### src/rtl/cache_arbiter.sv
// ---------------------------------------------------------------------------
// cache_arbiter
//
// Shares a single Cache front-end port (addr/we/d/re/q/stall) among
// NUM_PORTS requesters. Each requester raises req_valid and holds it until
// it sees its one-cycle req_ack pulse. Exactly one access is outstanding at
// a time: the winning port's address, data and direction are latched at
// grant, driven to the Cache until it accepts them, and the arbiter then
// waits for the completion cycle before acknowledging.
//
// Flush requests are plain writes to the Cache's flush address and need no
// special handling here.
//
// Arbitration:
//   default                          round-robin, starting after last_grant
//   CACHE_ARBITER_FIXED_PRIORITY_EN  lowest-index eligible port wins
//
// Ports:
//   CLK, RST            clock; asynchronous active-low reset
//   req_valid[p]        request from port p, held until req_ack[p]
//   req_we[p]           1 = write, 0 = read
//   req_addr/req_d      packed per-port address / write data
//   req_ack             one-hot completion pulse
//   req_q               read data, valid in the ack cycle
//   grant_id            port currently or most recently served
//   busy                FSM is not IDLE
//   cache_addr/we/d/re  request to the Cache
//   cache_q/cache_stall response from the Cache
// ---------------------------------------------------------------------------
module cache_arbiter #(
    parameter int NUM_PORTS = 4,
    parameter int W_D       = 32,
    parameter int W_A       = 27,
    parameter int W_ID      = 2
) (
    input  logic                     CLK,
    input  logic                     RST,
    input  logic [NUM_PORTS-1:0]     req_valid,
    input  logic [NUM_PORTS-1:0]     req_we,
    input  logic [NUM_PORTS*W_A-1:0] req_addr,
    input  logic [NUM_PORTS*W_D-1:0] req_d,
    output logic [NUM_PORTS-1:0]     req_ack,
    output logic [W_D-1:0]           req_q,
    output logic [W_ID-1:0]          grant_id,
    output logic                     busy,
    output logic [W_A-1:0]           cache_addr,
    output logic                     cache_we,
    output logic [W_D-1:0]           cache_d,
    output logic                     cache_re,
    input  logic [W_D-1:0]           cache_q,
    input  logic                     cache_stall
);

    typedef enum logic [1:0] {
        IDLE  = 2'd0,
        ISSUE = 2'd1,
        WAIT  = 2'd2
    } state_t;

    state_t state;
    state_t state_next;

    logic [W_ID-1:0]      last_grant;
    logic [W_A-1:0]       addr_lat;
    logic [W_D-1:0]       d_lat;
    logic                 we_lat;

    logic [NUM_PORTS-1:0] eligible;
    logic                 sel_found;
    logic [W_ID-1:0]      sel_id;
    logic [W_A-1:0]       sel_addr;
    logic [W_D-1:0]       sel_d;
    logic                 sel_we;
    logic [NUM_PORTS-1:0] ack_onehot;
    logic                 done;

    // Lowest-index set bit of elig (0 when none is set).
    function automatic logic [W_ID-1:0] pick_lowest(input logic [NUM_PORTS-1:0] elig);
        logic [W_ID-1:0] id;
        id = '0;
        for (int i = NUM_PORTS - 1; i >= 0; i--) begin
            if (elig[i]) begin
                id = W_ID'(i);
            end
        end
        return id;
    endfunction

    // Round-robin search starting at last+1 with wrap-around: the lowest
    // eligible index above last wins, otherwise the lowest eligible overall.
    function automatic logic [W_ID-1:0] pick_round_robin(input logic [NUM_PORTS-1:0] elig,
                                                         input logic [W_ID-1:0]      last);
        logic [W_ID-1:0] hi;
        logic            hi_found;
        hi       = '0;
        hi_found = 1'b0;
        for (int i = NUM_PORTS - 1; i >= 0; i--) begin
            if (elig[i] && (W_ID'(i) > last)) begin
                hi       = W_ID'(i);
                hi_found = 1'b1;
            end
        end
        return hi_found ? hi : pick_lowest(elig);
    endfunction

    // Arbitration and selection of the winning port's request fields.
    always_comb begin
        // A port still seeing its ack this cycle must not be granted again
        // on the strength of a req_valid it has not had a chance to drop.
        eligible  = req_valid & ~req_ack;
        sel_found = |eligible;
`ifdef CACHE_ARBITER_FIXED_PRIORITY_EN
        sel_id    = pick_lowest(eligible);
`else
        sel_id    = pick_round_robin(eligible, last_grant);
`endif
        sel_addr  = '0;
        sel_d     = '0;
        sel_we    = 1'b0;
        for (int i = 0; i < NUM_PORTS; i++) begin
            if (W_ID'(i) == sel_id) begin
                sel_addr = req_addr[i*W_A +: W_A];
                sel_d    = req_d[i*W_D +: W_D];
                sel_we   = req_we[i];
            end
        end
        ack_onehot = '0;
        for (int i = 0; i < NUM_PORTS; i++) begin
            ack_onehot[i] = (W_ID'(i) == grant_id);
        end
    end

    // Next state and Cache-side strobes.
    always_comb begin
        state_next = state;
        cache_re   = 1'b0;
        cache_we   = 1'b0;
        done       = 1'b0;
        case (state)
            IDLE: begin
                if (sel_found) begin
                    state_next = ISSUE;
                end
            end
            ISSUE: begin
                // Held while stalled: covers Cache init, refill and flush.
                cache_we = we_lat;
                cache_re = ~we_lat;
                if (!cache_stall) begin
                    state_next = WAIT;
                end
            end
            WAIT: begin
                // First unstalled cycle after acceptance is the completion.
                if (!cache_stall) begin
                    done       = 1'b1;
                    state_next = IDLE;
                end
            end
            default: begin
                state_next = IDLE;
            end
        endcase
    end

    assign cache_addr = addr_lat;
    assign cache_d    = d_lat;
    assign busy       = (state != IDLE);

    always_ff @(posedge CLK or negedge RST) begin
        if (!RST) begin
            state      <= IDLE;
            req_ack    <= '0;
            req_q      <= '0;
            grant_id   <= '0;
            last_grant <= W_ID'(NUM_PORTS - 1);
            addr_lat   <= '0;
            d_lat      <= '0;
            we_lat     <= 1'b0;
        end else begin
            state   <= state_next;
            req_ack <= '0;
            if ((state == IDLE) && sel_found) begin
                grant_id   <= sel_id;
                last_grant <= sel_id;
                addr_lat   <= sel_addr;
                d_lat      <= sel_d;
                we_lat     <= sel_we;
            end
            if (done) begin
                if (!we_lat) begin
                    req_q <= cache_q;
                end
                req_ack <= ack_onehot;
            end
        end
    end

endmodule

### config.mk
export PLATFORM = asap7
export DESIGN_NAME = cache_arbiter
export DESIGN_NICKNAME = d
export VERILOG_FILES = /design/src/rtl/cache_arbiter.sv
export SDC_FILE = /design/constraint.sdc
export NUM_CORES = 1
export LEC_CHECK = 0
export BUFFER_PORTS_ARGS = -buffer_cell BUFx2_ASAP7_75t_R
export CAP_MARGIN = 30
export CORE_MARGIN = 1
export CORE_UTILIZATION = 25
export CORNER = BC
export CTS_CLUSTER_DIAMETER = 5
export DETAILED_ROUTE_END_ITERATION = 8
export GPL_TIMING_DRIVEN = 0
export PLACE_DENSITY = 0.5
export SLEW_MARGIN = 20
export SYNTH_ARGS = -nofsm -noshare
export SYNTH_HDL_FRONTEND = slang
export SYNTH_SLANG_ARGS = --single-unit
export TNS_END_PERCENT = 30
### constraint.sdc
# times in ps, capacitances in fF
create_clock -name CLK -period 240 [get_ports CLK]
set_clock_uncertainty 15 [all_clocks]
set_input_delay 36 -clock CLK [delete_from_list [all_inputs] [get_ports CLK]]
set_output_delay 36 -clock CLK [all_outputs]
set_load 5 [all_outputs]
# After elaboration in Yosys (flattened, before gate mapping)
# Cells that the tools add are included.
# word_totals
latchBits	0
wordCells	68
in_bits	279
mem_count	0
mem_bits_rw	0
register_bits	102
out_inout_bits	100
romBits	0
# op_classes
shift	0
addsub	0
n_eq_ne	11
n_mux	32
n_reduce_logical	11
n_div	0
bitwise_logic	3
magnitude_cmp	3
n_mul	0
# op_table
op	count
$mux 32	4
$mux 27	4
$mux 2	11
$mux 1	11
$eq 2x2->1 const A	4
$logic_not 2->1	3
$ne 2x2->1 const B	3
$pmux 2 s3	1
$and 4x4->4	1
$eq 1x2->1 const A	2
$gt 2x2->1 const A	2
$logic_and 1x1->1	4
$mux 4	1
$not 4->4	1
$reduce_or 4->1	1
$reduce_and 3->1	1
$eq 2x1->1 const B	1
$eq 2x2->1 const B	1
$gt 1x2->1 const A	1
$reduce_and 2->1	1
$reduce_bool 2->1	1
$not 1->1	1

# Logic depth before layout (Yosys ltp)
# Gate-level depths: netlist (run 1).
# logic_depth
depth_word	12
depth_mapped	8
ltp_nobuf	6

# Worst setup path before layout (run 1)
# No wires, ideal clock.
# synth_path
path_kind	flip-flop to flip-flop
startpoint	register last_grant[1]
endpoint	register addr_lat[12] (netlist: cache_addr[12])
setup_time_ps	14.7
slack_ps	7.7
path_buffers	1
synth_period_minus_slack_ps	232.3
path_stages_with_launch	8
required_time_ps	210.3
arrival_ps	202.6
path_cell_list	DFFASRHQNx1 -> AO32x2 -> AND2x2 -> OA31x2 -> BUFx2 -> AND3x1 -> OR4x1 -> OA21x2
# synth_via
elab_chain_cells	11
elab_cells_between_ends	21
cone_classes	3 x order compare; 3 x eq/ne; 11 x mux; 4 x reduce/logical
# synth_rtl
element	line_no	source
start, declared	63	logic [W_ID-1:0] last_grant;
start signal, assigned	176	last_grant <= W_ID'(NUM_PORTS - 1);
start signal, assigned	185	last_grant <= sel_id;
$gt 2x2->1	98	if (elig[i] && (W_ID'(i) > last)) begin
$logic_and 1x1->1	98	
$mux 2 or $mux 1 (tied branches) (3 in series)	98	
$mux 2 (*)	103	return hi_found ? hi : pick_lowest(elig);
$logic_not 2->1	121	if (W_ID'(i) == sel_id) begin
$mux 27 (3 in series)	121	
$mux 27 (*)	121	
end signal, assigned	186	addr_lat <= sel_addr;
end, declared	64	logic [W_A-1:0] addr_lat;
# Mark *: on every way between the ends. The rest lies on a longest branch, timed or not.
# A chain may end at the register's enable or synchronous reset.

# Worst setup path in the final report (run 1)
# layout_path
startpoint	register last_grant[1]
endpoint	register d_lat[30] (netlist: cache_d[30])
# layout_via
elab_chain_cells	11
elab_cells_between_ends	21
cone_classes	3 x order compare; 3 x eq/ne; 11 x mux; 4 x reduce/logical
# layout_rtl
element	line_no	source
$gt 2x2->1	98	
$logic_and 1x1->1	98	
$mux 2 or $mux 1 (tied branches) (3 in series)	98	
$mux 2 (*)	103	
$logic_not 2->1	121	
$mux 32 (3 in series)	121	
$mux 32 (*)	121	
end signal, assigned	187	d_lat <= sel_d;
end, declared	65	logic [W_D-1:0] d_lat;
# Marked as above.

==> flow_metrics.env, run 1 <==
export IMPL_antenna_cells=0
export IMPL_clock_fmax_ghz=3.98
export IMPL_setup_violations=37
export IMPL_synth_most_common_cell="AO21x1"
export IMPL_root_buffer="BUFx4"
export IMPL_synth_top_cell_area_share=0.415
export IMPL_setup_slack_ps=-11.1
export IMPL_drtIter0Drc=240
export IMPL_end_kind="flip-flop"
export IMPL_crit_required_ps=275
export IMPL_synth_top_cells_by_count="151 x AO21x1, 104 x INVx1, 102 x DFFASRHQNx1, 67 x AND3x1, 50 x AND2x2"
export IMPL_overflow=0
export IMPL_finalCritPeriodShare=1.05
export IMPL_detail_route_first_pass_iterations=4
export IMPL_h_tree_depth=3
export IMPL_numCtsBuffers=9
export IMPL_status="finished with violations"
export IMPL_synth_area_leader_cell="DFFASRHQNx1"
export IMPL_finalMaxSlewViolations=0
export IMPL_worstPathMaxFanout=10
export IMPL_io_buffer_count=378
export IMPL_ys_seq_area_frac=0.415
export IMPL_viasPerCell=6.23
export IMPL_clock_sinks=102
export IMPL_synth_area_um2=93.1
export IMPL_wl_per_cell_um=2.24
export IMPL_post_dp_cell_area_um2=130
export IMPL_wl_mm=3.62
export IMPL_cp_arrival_ps=286
export IMPL_final_util=0.411
export IMPL_fp_dieH_um=21.3
export IMPL_drc=0
export IMPL_m2Wirelength_mm=1.38
export IMPL_synth_cell_types=29
export IMPL_fill_cells=2026
export IMPL_drive_gt1_frac=0.535
export IMPL_hold_violations=0
export IMPL_ys_ff_latch=102
export IMPL_insertion_delay_ps=54
export IMPL_cts_tree="done"
export IMPL_min_path_type="input port to flip-flop"
export IMPL_die_w_um=21.3
export IMPL_syn_avg_cell_area_um2=0.127
export IMPL_async_flop_share=1.00
export IMPL_crit_type="flip-flop to flip-flop"
export IMPL_grt_max_degree=42
export IMPL_maxCapViolCount=0
export IMPL_vias=10100
export IMPL_route_m3_wl_mm=1.55
export IMPL_grt_pass1_wl_mm=5.35
export IMPL_syn_inst=734
export IMPL_place_gp_congestion=0.596
export IMPL_start_util=0.253
export IMPL_clk_pin_slew_ps=25
export IMPL_num_io_pins=379
export IMPL_ys_flop_type="DFFASRHQNx1"
export IMPL_grt_pass1_vias=9669
export IMPL_rsz0062_at_grt="yes"
export IMPL_row_count=71
export IMPL_wl_m4_um=400
export IMPL_startpoint_type="flip-flop"
export IMPL_slew_headroom=0.648
export IMPL_final_cell_area_um2=152
export IMPL_ant_nets=0
export IMPL_yosysWarnings=1
export IMPL_tightestPinTransition_ps=113
export IMPL_leakage_uw=0.0769
export IMPL_synth_area_leaders="DFFASRHQNx1 42%, AO21x1 14%, AND3x1 6.3%"
export IMPL_die_area_um2=454
export IMPL_ir_worst_vdd_mv=6.68
export IMPL_dp_hpwl_mm=2.79
export IMPL_grt_usage=0.0952
export IMPL_p_per_area_nw_per_um2=36300
export IMPL_min_period_ps=251
export IMPL_clockBufferDepth=2
export IMPL_syn_to_final_growth_pct=62.9
export IMPL_failed_checks="negative setup slack"
export IMPL_final_nets=1746
export IMPL_core_um2=369
[timing repair]
action	CTS	global route
gates cloned	0	0
resized for setup	30	19
setup buffers	9	2
endpoints found under the setup margin	63	78
hold endpoints to repair	110	20
pin swaps	8	7
hold buffers	204	26
[cell families after synthesis]
kind of cell / count (synthesis) / synth area share
compound gates: 260 / 0.286
simple gates: 209 / 0.201
buf+inv: 162 / 0.0969
flops: 102 / 0.415
other cells: 1 / 0.000470
[area by class of cell]
class	instances	area, um2	share of cell area
repair buffers	621	46.1	0.304
multi-input cells	469	45.5	0.300
flip-flops and latches	102	38.7	0.255
plain buffers	58	5.58	0.0368
inverters	104	4.55	0.0300
tie cells	102	4.46	0.0294
well taps	142	4.14	0.0273
clock inverters	6	1.56	0.0103
clock buffers	10	1.09	0.00721
[layer usage]
layer | track usage | vias to the layer above | share of wire
M7 | 0 | - | 0.00055
M6 | 0 | 2 | 0.00028
M5 | 0.0481 | 2 | 0.076
M4 | 0.0433 | 238 | 0.11
M3 | 0.171 | 696 | 0.43
M2 | 0.210 | 5246 | 0.38
M1 | - | 3878 | -
[report_power, final]
part           internal, uW  leakage [uW]  switching (uW)  total [uW]
sequential             1160        0.0121             215        1370
combinational          1760        0.0634            1980        3740
clock                   136       0.00142             265         401
total                  3050        0.0769            2460        5510
[final timing paths]
path	slack (ps)	endpoint	cells past startpoint	startpoint
max	-11	cache_d[30]	7	last_grant[1]
min	3	cache_d[15]	4	req_d[111]
max reg2reg	-11	cache_d[30]	7	last_grant[1]
min reg2reg	29	last_grant[0]	1	last_grant[0]
max in group asynchronous	148	req_q[14]	5	RST
min in group asynchronous	11	cache_d[10]	5	RST
[state kept, by name (all words and copies together), names as in the netlist]
| name | count |
|---|---|
| cache_d | 32 |
| req_q | 32 |
| cache_addr | 27 |
| req_ack | 4 |
| grant_id | 2 |
| last_grant | 2 |
| state | 2 |
| we_lat | 1 |
[critical path, cell delays in order (launching register included)]
cell,delay [ps]
DFFASRHQNx1,54
AO32x2,32
AOI22x1,19
OA211x2,42
BUFx6f,19
AO32x1,24
OR4x1,27
OA21x2,13
[per-stage QoR]
step           setup slack (ps)  cells  hold slack [ps]  setup TNS [ps]  total power, uW
2_1_floorplan              7.69    835            -4.79               0             4070
3_3_place_gp              -26.8   1355             29.4           -1114             4920
3_5_place_dp              -26.3   1357             29.2           -1105             4930
4_1_cts                   -6.29   1586          0.00552            -181             5490
5_1_grt                   -16.5   1614           0.0237            -653             5730
6_report                  -11.1   1614             3.14            -242             5510
[layout by cell type, fill, tap and decap left out, types with 25 or more instances in the layout]
cell type,n
DFFASRHQNx1,102
AND3x1,67
INVx1,104
NAND2x1,34
BUFx2,632
AND2x2,50
NOR2x1,32
TIEHIx1,102
BUFx3,25
OA21x2,33
AO21x1,151
AO22x1,29
Power figures use the tool's default switching activity.
==> run 2, diff against run 1 <==
--- a/config.mk
+++ b/config.mk
@@ -13,7 +13,9 @@
 export CTS_CLUSTER_DIAMETER = 5
 export DETAILED_ROUTE_END_ITERATION = 8
 export GPL_TIMING_DRIVEN = 0
+export MAX_ROUTING_LAYER = M5
 export PLACE_DENSITY = 0.5
+export SETUP_SLACK_MARGIN = 5.0
 export SLEW_MARGIN = 20
 export SYNTH_ARGS = -nofsm -noshare
 export SYNTH_HDL_FRONTEND = slang
==> run 2 against run 1 <==
The run still ends with negative setup slack unresolved. Register-to-register slack gained 4 ps. Combinational power grew 2%. Utilization grew 0.51 points. Maximum frequency grew 1.6%. Die area is the same. Cell count grew 0.68%. Largest cell class unchanged. Via count grew 0.75%. Clock power is essentially flat.
==> flow_metrics.env, run 2 (synthesized netlist as in run 1, its figures left out) <==
export IMPL_status="finished with violations"
export IMPL_failed_checks="negative setup slack"
export IMPL_final_cell_area_um2=153
export IMPL_endpoint="cache_addr[22]"
export IMPL_crit_required_ps=276
export IMPL_leakage_uw=0.0788
export IMPL_final_cell_mix="626 x BUFx2, 151 x AO21x1, 104 x INVx1"
export IMPL_syn_to_final_growth_pct=64.9
export IMPL_die_area_um2=454
export IMPL_ant_nets=0
export IMPL_insertion_delay_ps=54
export IMPL_drtIter0Drc=143
export IMPL_rsz0062_at_grt="yes"
export IMPL_detail_route_first_pass_iterations=4
export IMPL_wl_per_cell_um=2.23
export IMPL_num_io_pins=379
export IMPL_vias=10100
export IMPL_ir_worst_vdd_mv=6.66
export IMPL_clock_sinks=102
export IMPL_drc=0
export IMPL_post_place_ws_ps=-26.4
export IMPL_setup_slack_ps=-7.24
export IMPL_start_util=0.253
export IMPL_slew_headroom=0.647
export IMPL_maxCapViolCount=0
export IMPL_min_path_type="input port to flip-flop"
export IMPL_clockBufferDepth=2
export IMPL_reg2reg_slack_ps=-7
export IMPL_finalCritPeriodShare=1.03
export IMPL_tightestPinTransition_ps=113
export IMPL_top_layer="M5"
export IMPL_grt_max_degree=42
export IMPL_end_kind="flip-flop"
export IMPL_wl_m4_um=358
export IMPL_antenna_cells=0
export IMPL_setup_violations=42
export IMPL_io_buffer_count=378
export IMPL_dp_hpwl_mm=2.79
export IMPL_min_period_ps=247
export IMPL_core_um2=369
export IMPL_fill_cells=2009
export IMPL_final_common_cell="BUFx2"
export IMPL_grt_pass1_wl_mm=5.35
export IMPL_grt_usage=0.124
export IMPL_finalMaxSlewViolations=0
export IMPL_drive_gt1_frac=0.539
export IMPL_worstPathMaxFanout=10
export IMPL_route_m3_wl_mm=1.56
export IMPL_clock_fmax_ghz=4.04
export IMPL_final_nets=1757
export IMPL_numCtsBuffers=9
export IMPL_fp_dieH_um=21.3
export IMPL_viasPerCell=6.24
export IMPL_regToRegStartpoint="req_ack[3]"
export IMPL_root_buffer="BUFx4"
export IMPL_startpoint_type="flip-flop"
export IMPL_post_dp_cell_area_um2=130
export IMPL_cts_tree="done"
export IMPL_row_count=71
export IMPL_p_per_area_nw_per_um2=36500
export IMPL_m2Wirelength_mm=1.44
export IMPL_p_total_uw=5600
export IMPL_r2r_cells=8
export IMPL_h_tree_depth=3
export IMPL_hold_violations=0
export IMPL_crit_type="flip-flop to flip-flop"
export IMPL_place_gp_congestion=0.657
export IMPL_die_w_um=21.3
export IMPL_overflow=0
export IMPL_reg2reg_to="cache_addr[22]"
export IMPL_grt_pass1_vias=9605
export IMPL_clk_pin_slew_ps=27
export IMPL_cp_arrival_ps=283
export IMPL_cp_startpoint="req_ack[3]"
export IMPL_wl_mm=3.63
run 2: changes by cell type in the layout (fill, tap and decap cells not counted):
cell and delta:
BUFx12f +2, BUFx3 +8, BUFx6f +7, AND2x4 +1, AND2x2 -1, BUFx2 -6
run 2: metal layers:
metal  track usage  vias up
M1               -     3900
M2           0.217     5284
M3           0.171      723
M4          0.0358      230
M5          0.0465        0
M6               -        0
M7               -        -
run 2: worst min path at each step:
stage	start	to	slack, ps	cells after the start
after floorplan	RST	last_grant[0]	-5	0
after global placement	last_grant[0]	last_grant[0]	29	1
after detailed placement	last_grant[0]	last_grant[0]	29	1
after CTS	req_addr[48]	cache_addr[21]	0.01	4
after global routing	req_addr[107]	cache_addr[26]	0.05	4
final	req_d[96]	cache_d[0]	4	4
run 2: area by class of cell:
type	count	area, um2	area share
Multi-Input combinational cell	469	45.6	0.297
Tie cell	102	4.46	0.0291
Inverter	104	4.55	0.0296
Sequential cell	102	38.7	0.252
Clock inverter	6	1.56	0.0102
Clock buffer	10	1.09	0.00712
Buffer	58	6.34	0.0413
Timing Repair Buffer	632	47.1	0.307
Tap cell	142	4.14	0.0270
run 2: metrics by stage:
step / TNS (ps) / util / std cells / hold slack, ps
after detailed placement: -1109 / 0.352 / 1357 / 29.2
after CTS: -179 / 0.405 / 1587 / 0.0110
after global placement: -1119 / 0.351 / 1355 / 29.4
after global routing: -452 / 0.416 / 1625 / 0.0510
after floorplan: 0 / - / 835 / -4.79
final: -143 / 0.416 / 1625 / 4.00
run 2: worst max-delay path, stage by stage, from the launching register on:
cell	delay, ps
DFFASRHQNx1	53
AO32x2	36
AND2x2	19
AO21x1	18
BUFx3	19
BUFx3	22
AND3x1	16
OR4x1	27
OA21x2	14
run 2: repair_timing:
item	in CTS	in global routing
pin swaps	8	18
endpoints found under the setup margin	63	91
cloned	0	2
setup buffers	9	7
hold endpoints to repair	110	22
resized for setup	35	44
hold buffers	205	29
run 2: power breakdown:
group	internal, uW	switching [uW]
logic	1840	2000
clock network	136	263
registers	1160	215
total	3130	2470
==> run 3, diff against run 2 <==
--- a/config.mk
+++ b/config.mk
@@ -7,14 +7,14 @@
 export LEC_CHECK = 0
 export BUFFER_PORTS_ARGS = -buffer_cell BUFx2_ASAP7_75t_R
 export CAP_MARGIN = 30
-export CORE_MARGIN = 1
-export CORE_UTILIZATION = 25
+export CORE_MARGIN = 1.5
+export CORE_UTILIZATION = 30
 export CORNER = BC
 export CTS_CLUSTER_DIAMETER = 5
 export DETAILED_ROUTE_END_ITERATION = 8
 export GPL_TIMING_DRIVEN = 0
 export MAX_ROUTING_LAYER = M5
-export PLACE_DENSITY = 0.5
+export PLACE_DENSITY = 0.57
 export SETUP_SLACK_MARGIN = 5.0
 export SLEW_MARGIN = 20
 export SYNTH_ARGS = -nofsm -noshare
==> run 3 against run 2 <==
The run still ends with negative setup slack unresolved. Critical path depth up 1. Clock-buffer cell count unchanged. Sequential power about the same. Clock power down 3%. Sequential share of layout area up 0.79 points. Hold slack worse by 1.9 ps. Wire length up 0.44%. Utilization up 7.4 points. Non-clock buffer count down 78.
==> flow_metrics.env, run 3 (synthesized netlist as in run 1, its figures left out) <==
export IMPL_drtIter0Drc=201
export IMPL_grt_pass1_wl_mm=5.23
export IMPL_viasPerCell=6.44
export IMPL_ir_worst_vdd_mv=6.63
export IMPL_start_util=0.307
export IMPL_dp_cells=1343
export IMPL_holdPathStages=4
export IMPL_clk_pin_slew_ps=26
export IMPL_leakage_uw=0.0779
export IMPL_die_area_um2=425
export IMPL_maxCapViolCount=0
export IMPL_p_total_uw=5660
export IMPL_tightestPinTransition_ps=76.6
export IMPL_clock_sinks=102
export IMPL_crit_type="flip-flop to flip-flop"
export IMPL_end_kind="flip-flop"
export IMPL_p_per_area_nw_per_um2=38100
export IMPL_row_count=64
export IMPL_setup_slack_ps=-10.2
export IMPL_ant_nets=0
export IMPL_die_w_um=20.6
export IMPL_numCtsBuffers=9
export IMPL_min_path_type="input port to flip-flop"
export IMPL_drive_gt1_frac=0.516
export IMPL_slew_headroom=0.761
export IMPL_route_m3_wl_mm=1.51
export IMPL_crit_required_ps=266
export IMPL_wl_mm=3.64
export IMPL_r2r_cells=9
export IMPL_wl_m4_um=426
export IMPL_overflow=0
export IMPL_antenna_cells=0
export IMPL_wl_per_cell_um=2.38
export IMPL_detail_route_first_pass_iterations=4
export IMPL_setup_violations=59
export IMPL_regToRegStartpoint="last_grant[1]"
export IMPL_grt_max_degree=49
export IMPL_root_buffer="BUFx4"
export IMPL_reg2reg_slack_ps=-10
export IMPL_grt_pass1_vias=9294
export IMPL_rsz0062_at_grt="yes"
export IMPL_final_cell_mix="547 x BUFx2, 151 x AO21x1, 104 x INVx1"
export IMPL_reg2reg_to="cache_d[30]"
export IMPL_finalCritPeriodShare=1.04
export IMPL_fp_dieH_um=20.6
export IMPL_clock_fmax_ghz=4.00
export IMPL_status="finished with violations"
export IMPL_startpoint_type="flip-flop"
export IMPL_finalMaxSlewViolations=0
export IMPL_clockBufferDepth=2
export IMPL_cp_arrival_ps=276
export IMPL_h_tree_depth=3
export IMPL_syn_to_final_growth_pct=59.8
export IMPL_worstPathMaxFanout=10
export IMPL_core_um2=303
export IMPL_dp_hpwl_mm=2.84
export IMPL_min_period_ps=250
export IMPL_grt_usage=0.128
export IMPL_num_io_pins=379
export IMPL_final_nets=1679
export IMPL_final_common_cell="BUFx2"
export IMPL_hold_start="cache_q[15]"
export IMPL_insertion_delay_ps=51
export IMPL_vias=9877
export IMPL_place_gp_congestion=0.632
export IMPL_hold_violations=0
export IMPL_io_buffer_count=378
export IMPL_holdPathEnd="req_q[15]"
export IMPL_m2Wirelength_mm=1.37
export IMPL_layout_cells_non_filler=1533
export IMPL_drc=0
export IMPL_failed_checks="negative setup slack"
export IMPL_cts_tree="done"
[run 3: cell count changes in the layout (fill, tap and decap cells not counted), sizes merged]
cell     previous run  this run
BUF               700       622
CKINVDC             4         2
INV               106       108
[run 3: worst max path at each step]
stage	slack, ps	start	to	cells after the start
5_1_grt	-16	last_grant[1]	cache_addr[20]	9
2_1_floorplan	8	last_grant[1]	cache_addr[12]	7
3_3_place_gp	-21	req_ack[2]	cache_addr[24]	8
4_1_cts	-16	last_grant[1]	cache_addr[4]	9
3_5_place_dp	-22	req_ack[2]	cache_d[31]	8
6_report	-10	last_grant[1]	cache_d[30]	9
[run 3: what timing repair did]
item / in CTS / in global routing
pin swaps: 14 / 32
resized for setup: 54 / 55
setup endpoints to repair: 63 / 90
cloned: 2 / 5
endpoints found under the hold margin: 102 / 9
setup buffers: 12 / 7
hold buffers: 139 / 9
[run 3: area by class of cell]
cell class | count | area, um2
plain buffers | 58 | 6.71
well taps | 128 | 3.73
fillers | 1698 | 154
tie cells | 102 | 4.46
clock buffers | 10 | 1.15
multi-input cells | 469 | 46.6
inverters | 104 | 4.55
clock inverters | 6 | 1.04
repair buffers | 554 | 41.9
flip-flops and latches | 102 | 38.7
[run 3: worst max-delay path: stages (launching register included)]
cell and delay [ps]:
DFFASRHQNx1 58, AO32x2 34, BUFx3 15, NAND2x1 8
AO31x2 23, BUFx6f 17, BUFx6f 15, AO32x1 21
OR4x1 14, OA21x2 16
[run 3: power breakdown]
group / internal, uW / switching (uW)
registers: 1160 / 218
clock network: 140 / 247
logic: 1890 / 2010
total: 3190 / 2480
[run 3: metrics by stage]
stage                     setup WS [ps]  hold WS [ps]  TNS [ps]  area, um2  utilization
final                             -10.2          2.07      -436        149        0.491
after global routing              -15.8        0.0374      -804        149        0.491
after CTS                         -15.5        0.0775      -478        145        0.477
after detailed placement          -22.1          26.1      -982        129        0.427
after global placement            -21.2          29.4      -913        129        0.425
after floorplan                    7.69         -4.79         0       97.5            -
[run 3: layer usage]
| metal | global-route usage | vias to the layer above | part of all wire |
|---|---|---|---|
| M1 | - | 3743 | - |
| M2 | 0.210 | 5152 | 0.38 |
| M3 | 0.170 | 729 | 0.41 |
| M4 | 0.0512 | 253 | 0.12 |
| M5 | 0.0577 | 0 | 0.092 |
| M6 | - | 0 | 0 |
| M7 | - | - | 0 |
